<file path="config.mk">
export PLATFORM = asap7
export DESIGN_NAME = video_sync_gen
export DESIGN_NICKNAME = d
export VERILOG_FILES = /design/src/rtl/video_timing_pkg.sv /design/src/rtl/timing_axis.sv /design/src/rtl/video_sync_gen.sv
export SDC_FILE = /design/constraint.sdc
export NUM_CORES = 1
export LEC_CHECK = 0
export ABC_AREA = 1
export BUFFER_PORTS_ARGS = -buffer_cell BUFx2_ASAP7_75t_R
export CORE_ASPECT_RATIO = 2
export CORE_MARGIN = 2
export CORE_UTILIZATION = 40
export CORNER = BC
export DETAILED_ROUTE_END_ITERATION = 7
export SLEW_MARGIN = 25
export SYNTH_ARGS = -nofsm -noshare
export SYNTH_HDL_FRONTEND = slang
export SYNTH_SLANG_ARGS = --single-unit
</file>
<file path="constraint.sdc">
# times in ps, capacitances in fF
create_clock -name i_Clk -period 231 [get_ports i_Clk]
set_input_delay 23.1 -clock i_Clk [delete_from_list [all_inputs] [get_ports i_Clk]]
set_output_delay 23.1 -clock i_Clk [all_outputs]
set_load 2 [all_outputs]
</file>
<file path="src/rtl/video_timing_pkg.sv">
// video_timing_pkg: shared counter width, default VGA timing and axis total helper
package video_timing_pkg;
    localparam int COUNT_W      = 11;
    localparam int VGA_H_ACTIVE = 640;
    localparam int VGA_H_FP     = 16;
    localparam int VGA_H_SYNC   = 96;
    localparam int VGA_H_BP     = 48;
    localparam int VGA_V_ACTIVE = 480;
    localparam int VGA_V_FP     = 10;
    localparam int VGA_V_SYNC   = 2;
    localparam int VGA_V_BP     = 33;

    function automatic int axis_total(input int active, input int fp, input int sync, input int bp);
        return active + fp + sync + bp;
    endfunction
endpackage

</file>
<file path="src/rtl/timing_axis.sv">
// timing_axis: one raster axis counter laid out as active, front porch, sync, back porch
module timing_axis
    import video_timing_pkg::*;
#(
    parameter int ACTIVE = VGA_H_ACTIVE,
    parameter int FP     = VGA_H_FP,
    parameter int SYNC   = VGA_H_SYNC,
    parameter int BP     = VGA_H_BP
) (
    input  logic               i_Clk,
    input  logic               i_Rst_n,
    input  logic               i_Step,
    input  logic               i_Clr,
    output logic [COUNT_W-1:0] o_Count,
    output logic               o_Wrap,
    output logic               o_In_Active,
    output logic               o_In_Sync
);
    localparam int TOTAL      = axis_total(ACTIVE, FP, SYNC, BP);
    localparam int SYNC_START = ACTIVE + FP;
    localparam int SYNC_END   = SYNC_START + SYNC;

    if (ACTIVE == 0 || FP == 0 || SYNC == 0 || BP == 0 || TOTAL > 2047) begin : g_bad_timing
        $error("timing_axis: zero-length segment or total exceeds 2047");
    end

    logic [COUNT_W-1:0] r_count;

    always_ff @(posedge i_Clk or negedge i_Rst_n) begin
        if (!i_Rst_n)
            r_count <= '0;
        else if (i_Clr)
            r_count <= '0;
        else if (i_Step)
            r_count <= o_Wrap ? '0 : r_count + 1'b1;
    end

    assign o_Count     = r_count;
    assign o_Wrap      = r_count == COUNT_W'(TOTAL - 1);
    assign o_In_Active = r_count < COUNT_W'(ACTIVE);
    assign o_In_Sync   = (r_count >= COUNT_W'(SYNC_START)) && (r_count < COUNT_W'(SYNC_END));
endmodule

</file>
<file path="src/rtl/video_sync_gen.sv">
// video_sync_gen: free-running raster timing generator with registered sync, active and coordinates
module video_sync_gen
    import video_timing_pkg::*;
#(
    parameter int H_ACTIVE = VGA_H_ACTIVE,
    parameter int H_FP     = VGA_H_FP,
    parameter int H_SYNC   = VGA_H_SYNC,
    parameter int H_BP     = VGA_H_BP,
    parameter int V_ACTIVE = VGA_V_ACTIVE,
    parameter int V_FP     = VGA_V_FP,
    parameter int V_SYNC   = VGA_V_SYNC,
    parameter int V_BP     = VGA_V_BP,
    parameter int SYNC_POL = 1
) (
    input  logic        i_Clk,
    input  logic        i_Rst_n,
    input  logic        i_En,
    output logic        o_HSync,
    output logic        o_VSync,
    output logic        o_Active,
    output logic [10:0] o_Col_Count,
    output logic [10:0] o_Row_Count,
    output logic        o_Line_Start,
    output logic        o_Frame_Start
);
    localparam logic SYNC_INV = (SYNC_POL == 0);

    logic [COUNT_W-1:0] w_h, w_v;
    logic w_h_wrap, w_v_wrap, w_h_act, w_v_act, w_h_sync, w_v_sync;
    logic r_hsync, r_vsync, r_active, r_line, r_frame;
    logic [COUNT_W-1:0] r_col, r_row;

    timing_axis #(.ACTIVE(H_ACTIVE), .FP(H_FP), .SYNC(H_SYNC), .BP(H_BP)) u_h (
        .i_Clk(i_Clk), .i_Rst_n(i_Rst_n), .i_Step(i_En), .i_Clr(~i_En),
        .o_Count(w_h), .o_Wrap(w_h_wrap), .o_In_Active(w_h_act), .o_In_Sync(w_h_sync)
    );

    timing_axis #(.ACTIVE(V_ACTIVE), .FP(V_FP), .SYNC(V_SYNC), .BP(V_BP)) u_v (
        .i_Clk(i_Clk), .i_Rst_n(i_Rst_n), .i_Step(i_En & w_h_wrap), .i_Clr(~i_En),
        .o_Count(w_v), .o_Wrap(w_v_wrap), .o_In_Active(w_v_act), .o_In_Sync(w_v_sync)
    );

    // While disabled the outputs present the origin: visible, syncs idle, no pulses
    always_ff @(posedge i_Clk or negedge i_Rst_n) begin
        if (!i_Rst_n) begin
            r_col    <= '0;
            r_row    <= '0;
            r_active <= 1'b0;
            r_line   <= 1'b0;
            r_frame  <= 1'b0;
            r_hsync  <= SYNC_INV;
            r_vsync  <= SYNC_INV;
        end else begin
            r_col    <= i_En ? w_h : '0;
            r_row    <= i_En ? w_v : '0;
            r_active <= ~i_En | (w_h_act & w_v_act);
            r_line   <= i_En & (w_h == '0);
            r_frame  <= i_En & (w_h == '0) & (w_v == '0);
            r_hsync  <= (i_En & w_h_sync) ^ SYNC_INV;
            r_vsync  <= (i_En & w_v_sync) ^ SYNC_INV;
        end
    end

    assign o_HSync       = r_hsync;
    assign o_VSync       = r_vsync;
    assign o_Active      = r_active;
    assign o_Col_Count   = r_col;
    assign o_Row_Count   = r_row;
    assign o_Line_Start  = r_line;
    assign o_Frame_Start = r_frame;
endmodule

</file>
* After elaboration in Yosys (flattened, before gate mapping)
Index checks and enable logic that the tools add are counted.
** Word-level totals
- Bits in registers :: 49
- Output and inout bits :: 27
- Input port bits :: 3
** Operators by class
- Magnitude comparators :: 6
- Muxes and demuxes :: 7
- Reduce and logical (&&, ||, !) cells :: 4
- Equal/unequal tests :: 3
- Add/sub/neg operators :: 2
- Bitwise operators :: 8
** Operator list (number)
- two-way mux 11 bit :: 7
- adder 11 x 1 -> 11 bit, second input constant :: 2
- equality test 11 x 10 -> 1 bit, second input constant :: 2
- zero test 11 bit :: 2
- less-than comparator 11 x 10 -> 1 bit, second input constant :: 2
- less-than comparator 11 x 9 -> 1 bit, second input constant :: 2
- greater-or-equal comparator 11 x 10 -> 1 bit, second input constant :: 1
- greater-or-equal comparator 11 x 9 -> 1 bit, second input constant :: 1
- AND 1 bit :: 6
- logical AND 1 bit :: 2
- inequality test 2 x 1 -> 1 bit, second input constant :: 1
- NOT 1 bit :: 1
- bitwise OR 1 bit :: 1

* Depth between registers and ports, before layout
Gate-level depths: netlist of run 1.
- Depth in word-level cells :: 4
- Depth in mapped cells :: 8
- Depth with buffers taken out :: 7

* Cells and area by module
From an unflattened synthesis of run 1, not the netlist that was laid out.
** Unflattened totals
- Cells, all modules :: 296
- Area, all modules :: 39.935 um^2
** Modules (own cells, without submodules)
- video_sync_gen :: cells an instance 107, seq. area each 10.235 um^2, times used 1, area each 15.980 um^2
- timing_axis at u_h :: cells an instance 100, seq. area each 4.170 um^2, times used 1, area each 12.364 um^2
- timing_axis at u_v :: cells an instance 89, seq. area each 4.170 um^2, times used 1, area each 11.591 um^2

* Least setup slack after synthesis of run 1
OpenSTA, ideal clock, no wires.
- Path kind :: register -> register
- Start point :: register u_h.r_count[2] (netlist: u_h.o_Count[2])
- End point :: register u_v.r_count[0] (netlist: u_v.o_Count[0])
- Library setup time :: 15.1 ps
- Buffers on the path :: 1
- Period minus slack after synthesis :: 181.8 ps
- Slack :: 49.2 ps
- Arrival time :: 166.7 ps
- Cell stages (with the launch flop) :: 9
- Path through :: DFFASRHQNx1 > NOR2x1 > NAND2x2 > NOR2x2 > NAND2x2 > NOR2x2 > BUFx12f > NOR2x1 > AOI21x1
** Between the ends
- Cells in the longest elaborated chain, start to end :: 3
** RTL lines
- start: declaration :: line timing_axis.sv:27 : logic [COUNT_W-1:0] r_count;
- start signal: assignment :: line timing_axis.sv:35 : r_count <= o_Wrap ? '0 : r_count + 1'b1;
- equality test 11 x 10 -> 1 bit :: line timing_axis.sv:39 : assign o_Wrap = r_count == COUNT_W'(TOTAL - 1);
- AND 1 bit :: line video_sync_gen.sv:39 : .i_Clk(i_Clk), .i_Rst_n(i_Rst_n), .i_Step(i_En & w_h_wrap), .i_Clr(~i_En),
- inequality test 2 x 1 -> 1 bit (no source line)
- end signal: assignment :: line timing_axis.sv:35
- end: declaration :: line timing_axis.sv:27
Every way passes these cells.
A chain may end at the register's enable or synchronous reset.

* Worst setup path in the final report of run 1
- Start point :: register u_h.r_count[0] (netlist: u_h.o_Count[0])
- End point :: register u_v.r_count[10] (netlist: u_v.o_Count[10])
Same word-level chain as after synthesis.

==> results of run 1 <==
-- cells in the mapped netlist (4+ instances only) --
cell / n
DFFASRHQNx1: 49
NOR2x1: 47
INVx1: 45
NAND2x1: 21
AOI21x1: 15
AND3x1: 13
OAI21x1: 8
BUFx2: 7
AO21x1: 6
NAND3x1: 6
AND2x2: 5
XOR2x2: 4
-- state kept, by name, summed over array words and instances, names as in the netlist --
name           count
o_Frame_Start      1
o_Line_Start       1
o_HSync            1
o_Active           1
u_v.o_Count       11
u_h.o_Count       11
o_Col_Count       11
o_VSync            1
o_Row_Count       11
-- stage by stage --
step           setup slack, ps  power [µW]  hold WS, ps
2_1_floorplan             49.2         217         6.20
3_3_place_gp              28.1         231         47.9
3_5_place_dp              22.6         231         48.8
4_1_cts                   20.8         402         5.78
5_1_grt                   8.90         414         5.68
6_report                  20.7         397         6.82
-- power groups by stage --
stage	sequential, µW	combinational, µW	clock [µW]
floorplan	192	24.9	0
CTS	187	38.4	177
finish	187	38.0	173
global route	186	40.9	186
global placement	192	38.4	0
detailed placement	192	38.4	0
-- final cells by class --
cell class                 count  area (µm²)
multi-input combinational    143        14.6
tie                           49        2.14
sequential                    49        18.6
tap                           98        2.86
fill                         507        43.6
clock buffer                   7       0.758
inverter                      45        1.97
timing repair buffer          42        3.31
-- worst min-delay path by stage --
stage | from | to | slack [ps] | cells after the start
detailed placement | u_h.o_Count[3] | o_Col_Count[3] | 49 | 1
global route | i_En | o_Active | 6 | 3
global placement | u_h.o_Count[3] | o_Col_Count[3] | 48 | 1
finish | i_En | o_Active | 7 | 3
CTS | i_En | o_Active | 6 | 3
floorplan | i_Rst_n | o_Active | 6 | 0
-- cells by family after synthesis --
family | after synthesis | synth area share, %
buffers and inverters | 56 | 8.28
AND/OR/NAND/NOR | 110 | 29.8
XOR/XNOR | 4 | 1.77
flip-flops | 49 | 51.2
AO/OA/AOI/OAI | 29 | 8.85
other | 1 | 0.121
-- critical path, cell delays in order, from the launching register on --
cell         delay (ps)
DFFASRHQNx1          60
NOR2x2               15
NAND2x2              22
NOR2x2               14
NAND2x2              16
NOR2x2               22
BUFx3                29
NOR2x1               13
AOI21x1               8
-- per-layer routing --
metal / track usage, % / share of wire (%)
M7: 0 / 0
M6: 0 / 0
M2: 7.32 / 29
M4: 1.16 / 5.2
M3: 11.6 / 63
M5: 1.62 / 3.4
==> flow_summary_export.csv, run 1 <==
group,metric,value,unit
status,status,"completed",
yosys,synthCells,249,
clocking,h-tree-depth,2,
clocking,root_buffer,"BUFx4",
final_layout,postLayoutCoreUtil,50.4,%
power,pwr-share-comb,9.6,%
timing,slew_violations,0,
placement,gp_congestion,0.505,
final_layout,drive_gt1_share,19.7,%
setup_path,crit_arrival,249,ps
timing,tns,0,ps
final_layout,antenna_cells,0,
yosys,yosysTopAreaCell,"DFFASRHQNx1",
yosys,netlist-cell-type-count,24,
setup_path,timing.rr.end,"u_v.o_Count[10]",
timing,worst_pin_slew,155,ps
routing,wl_per_cell,1.50,µm
global_route,grt_overflow,0,
yosys,synthTopCellsByArea,"DFFASRHQNx1 (51%), NOR2x1 (11%), INVx1 (5.4%)",
yosys,avgSynthCellArea,0.146,µm²
die,die_w,10.7,µm
flow_run,cap_viol_max_count,0,
power,power.share.clock,43.5,%
setup_path,reg2reg_from,"u_h.o_Count[0]",
routing,wirelength,649,µm
clocking,numCtsBuffers,5,
routing,antenna_left,0,
timing,finalSetupViolations,0,
setup_path,crit_end,"u_v.o_Count[10]",
timing,fin_crit_sh,91.0,%
setup_path,rr_worst_depth,8,
global_route,track_usage,4.58,%
yosys,synthArstFlopShare,100,%
timing,hold_viol,0,
final_layout,syn2layout_area_growth,22.0,%
timing,rsz0062_at_grt,"no",
setup_path,crit_path_max_fanout,10,
routing,m3_wirelength,406,µm
clocking,cts_sinks,49,
routing,wl_m4,34,µm
setup_path,start_kind,"register",
clocking,insertion_delay,43,ps
final_layout,layout.cells.non_filler,433,
clocking,cts_setup_buffers,0,
setup_path,worstSetupStartpoint,"u_h.o_Count[0]",
setup_path,worst_ep_required_time,270,ps
routing,wl_m2,185,µm
routing,dr.pass1.iters,2,
placement,dp.cells,426,
power,power.density,8970,mW/mm²
final_layout,final_area,44.3,µm²
timing,slew_headroom,51.6,%
routing,viasPerCell,4.96,
clocking,clockBufferDepth,2,
placement,place_area,43.5,µm²
clocking,cts.reportedPaths.clkPinSlew,18,ps
clocking,cts_tree,"done",
power,seqPwrFrac,47.0,%
yosys,yosys_warnings,1,
min_path,hp-class,"in -> reg",
final_layout,final_cell_mix,"DFFASRHQNx1 (49), TIEHIx1 (49), NOR2x1 (47)",
power,p_sw_share,31.7,%
clocking,cts_resized,0,
die,num_rows,49,
placement,dp_hpwl,528,µm
final_layout,final_nets,338,
die,initial_core_util,41.3,%
global_route,grt_pass1_vias,2181,
die,die-area,187,µm²
power,p_int,271,µW
clocking,postCtsHoldBufs,0,
timing,fmax,4760,MHz
yosys,synth_top_area_share,51.2,%
timing,fin_crit,210,ps
die,core_region_area,87.9,µm²
yosys,syn_area,36.3,µm²
global_route,grt_start_max_net_pins,50,
placement,io_buffers,29,
routing,route.detailed.drc,0,
global_route,grt_pass1_wl,1080,µm
yosys,yosysSeqAreaShare,51.2,%
die,boundaryPins,30,
setup_path,reg2reg_slack,21,ps
setup_path,endpoint_kind,"register",
power,irDropWorstVdd,3.27,mV
yosys,yosys_most_used_dff,"DFFASRHQNx1",
power,p_sw,126,µW
routing,drtIter0Drc,40,
yosys,ys_seq_elements,49,
routing,vias,2147,
die,dieHeight,17.5,µm
power,leakage,0.0193,µW
setup_path,critical_path_class,"reg -> reg",
timing,fin_worst_skew,3.03,ps
(Power assumes the default switching activity.)
==> run 2: changes to the inputs <==
- CTS_BUF_LIST: unset -> BUFx4_ASAP7_75t_R
==> flow_summary_export.csv, run 2 (same netlist as run 1, synthesis figures left out) <==
group,metric,value,unit
status,status,"completed",
die,initial_core_util,41.3,%
setup_path,critical_path_class,"reg -> reg",
global_route,globalRoute.busiestLayer,"M3",
setup_path,reg2reg_slack,21,ps
clocking,clockBufferDepth,2,
routing,wl_per_cell,1.49,µm
global_route,grt_start_max_net_pins,50,
min_path,hp-class,"in -> reg",
die,core_region_area,87.9,µm²
power,power.density,8710,mW/mm²
clocking,cts.reportedPaths.clkPinSlew,18,ps
setup_path,crit_path_max_fanout,10,
timing,slew_headroom,51.4,%
final_layout,final_nets,338,
setup_path,start_kind,"register",
clocking,h-tree-depth,2,
timing,fmax,4770,MHz
timing,fin_crit_sh,90.8,%
die,die-area,187,µm²
setup_path,endpoint_kind,"register",
placement,dp_hpwl,528,µm
final_layout,drive_gt1_share,19.7,%
flow_run,cap_viol_max_count,0,
routing,antenna_left,0,
setup_path,crit_path_cell_trace,"NOR2x2, NAND2x2, NOR2x2, NAND2x2, NOR2x2, BUFx3, NOR2x1, AOI21x1",
min_path,min_from,"i_En",
final_layout,antenna_cells,0,
final_layout,final_area,44.2,µm²
timing,fin_crit,210,ps
setup_path,critPathSlowestCell,"DFFASRHQNx1",
routing,viasPerCell,4.91,
die,die_w,10.7,µm
setup_path,rr_worst_depth,8,
routing,wirelength,646,µm
clocking,cts_resized,0,
timing,fin_worst_skew,3.31,ps
final_layout,final_cell_mix,"DFFASRHQNx1 (49), TIEHIx1 (49), NOR2x1 (47)",
power,leakage,0.0192,µW
global_route,grt_pass1_vias,2184,
die,dieHeight,17.5,µm
routing,drtIter0Drc,34,
routing,dr.pass1.iters,2,
global_route,track_usage,4.55,%
clocking,cts_tree,"done",
timing,worst_pin_slew,155,ps
power,p_total,385,µW
setup_path,worstSetupStartpoint,"u_h.o_Count[0]",
clocking,numCtsBuffers,5,
power,irDropWorstVdd,2.48,mV
setup_path,path_common_cell,"NOR2x2",
timing,slew_violations,0,
timing,finalSetupViolations,0,
global_route,grt_pass1_wl,1080,µm
global_route,grt_overflow,0,
placement,io_buffers,29,
clocking,insertion_delay,44,ps
clocking,root_buffer,"BUFx4",
die,boundaryPins,30,
die,num_rows,49,
routing,vias,2128,
setup_path,crit_end,"u_v.o_Count[10]",
setup_path,critPathMaxStageDelay,60,ps
global_route,use_m2,7.24,%
setup_path,timing.rr.end,"u_v.o_Count[10]",
routing,route.detailed.drc,0,
placement,gp_congestion,0.505,
global_route,grt_use_m4,1.10,%
timing,rsz0062_at_grt,"no",
setup_path,reg2reg_from,"u_h.o_Count[0]",
clocking,cts_sinks,49,
global_route,use_m3,11.6,%
clocking,postCtsHoldBufs,0,
timing,tns,0,ps
clocking,cts_setup_buffers,0,
placement,place_area,43.5,µm²
setup_path,crit_arrival,249,ps
final_layout,syn2layout_area_growth,21.8,%
setup_path,worst_ep_required_time,270,ps
timing,hold_viol,0,
## run 2: area by class of cell
type	instances	area, µm²
repair buffers	42	3.31
clock inverters	1	0.0583
multi-input cells	143	14.6
inverters	45	1.97
clock buffers	6	0.612
flip-flops and latches	49	18.6
well taps	98	2.86
fillers	508	43.7
tie cells	49	2.14
## run 2: per-stage QoR
step                      setup slack (ps)  hold slack (ps)  std cells  utilization, %
after global routing                  9.05             5.80        433            50.3
after global placement                28.1             47.9        426            49.5
final                                 21.3             6.50        433            50.3
after floorplan                       49.2             6.20        297               -
after detailed placement              22.6             48.8        426            49.5
after CTS                             20.9             5.78        433            50.3
## run 2: worst min path at each step
| stage | endpoint | slack, ps | cells past startpoint |
|---|---|---|---|
| final | o_Active | 6 | 3 |
| after global routing | o_Active | 6 | 3 |
| after CTS | o_Active | 6 | 3 |
| after detailed placement | o_Col_Count[3] | 49 | 1 |
| after global placement | o_Col_Count[3] | 48 | 1 |
| after floorplan | o_Active | 6 | 0 |
## run 2: critical path, delay by kind of cell, from the launching register on
kind | cells | cell delay, ps
DFF | 1 | 60
AOI/OAI and AO/OA | 1 | 8
buffers and inverters | 1 | 29
and+or+nand+nor | 6 | 102
## run 2: metal layers
layer | share of wire [%] | up-vias | wire length, µm
M1 | - | 878 | -
M2 | 29 | 1174 | 189
M3 | 62 | 59 | 400
M4 | 5.0 | 17 | 32
M5 | 3.6 | 0 | 23
M6 | 0 | 0 | 0
M7 | 0 | - | 0
## run 2: report_power, final
| part | switching, µW | total [µW] | internal (µW) |
|---|---|---|---|
| clock network | 96.3 | 160 | 63.9 |
| logic | 27.6 | 38.0 | 10.4 |
| registers | 2.95 | 187 | 184 |
| total | 127 | 385 | 258 |
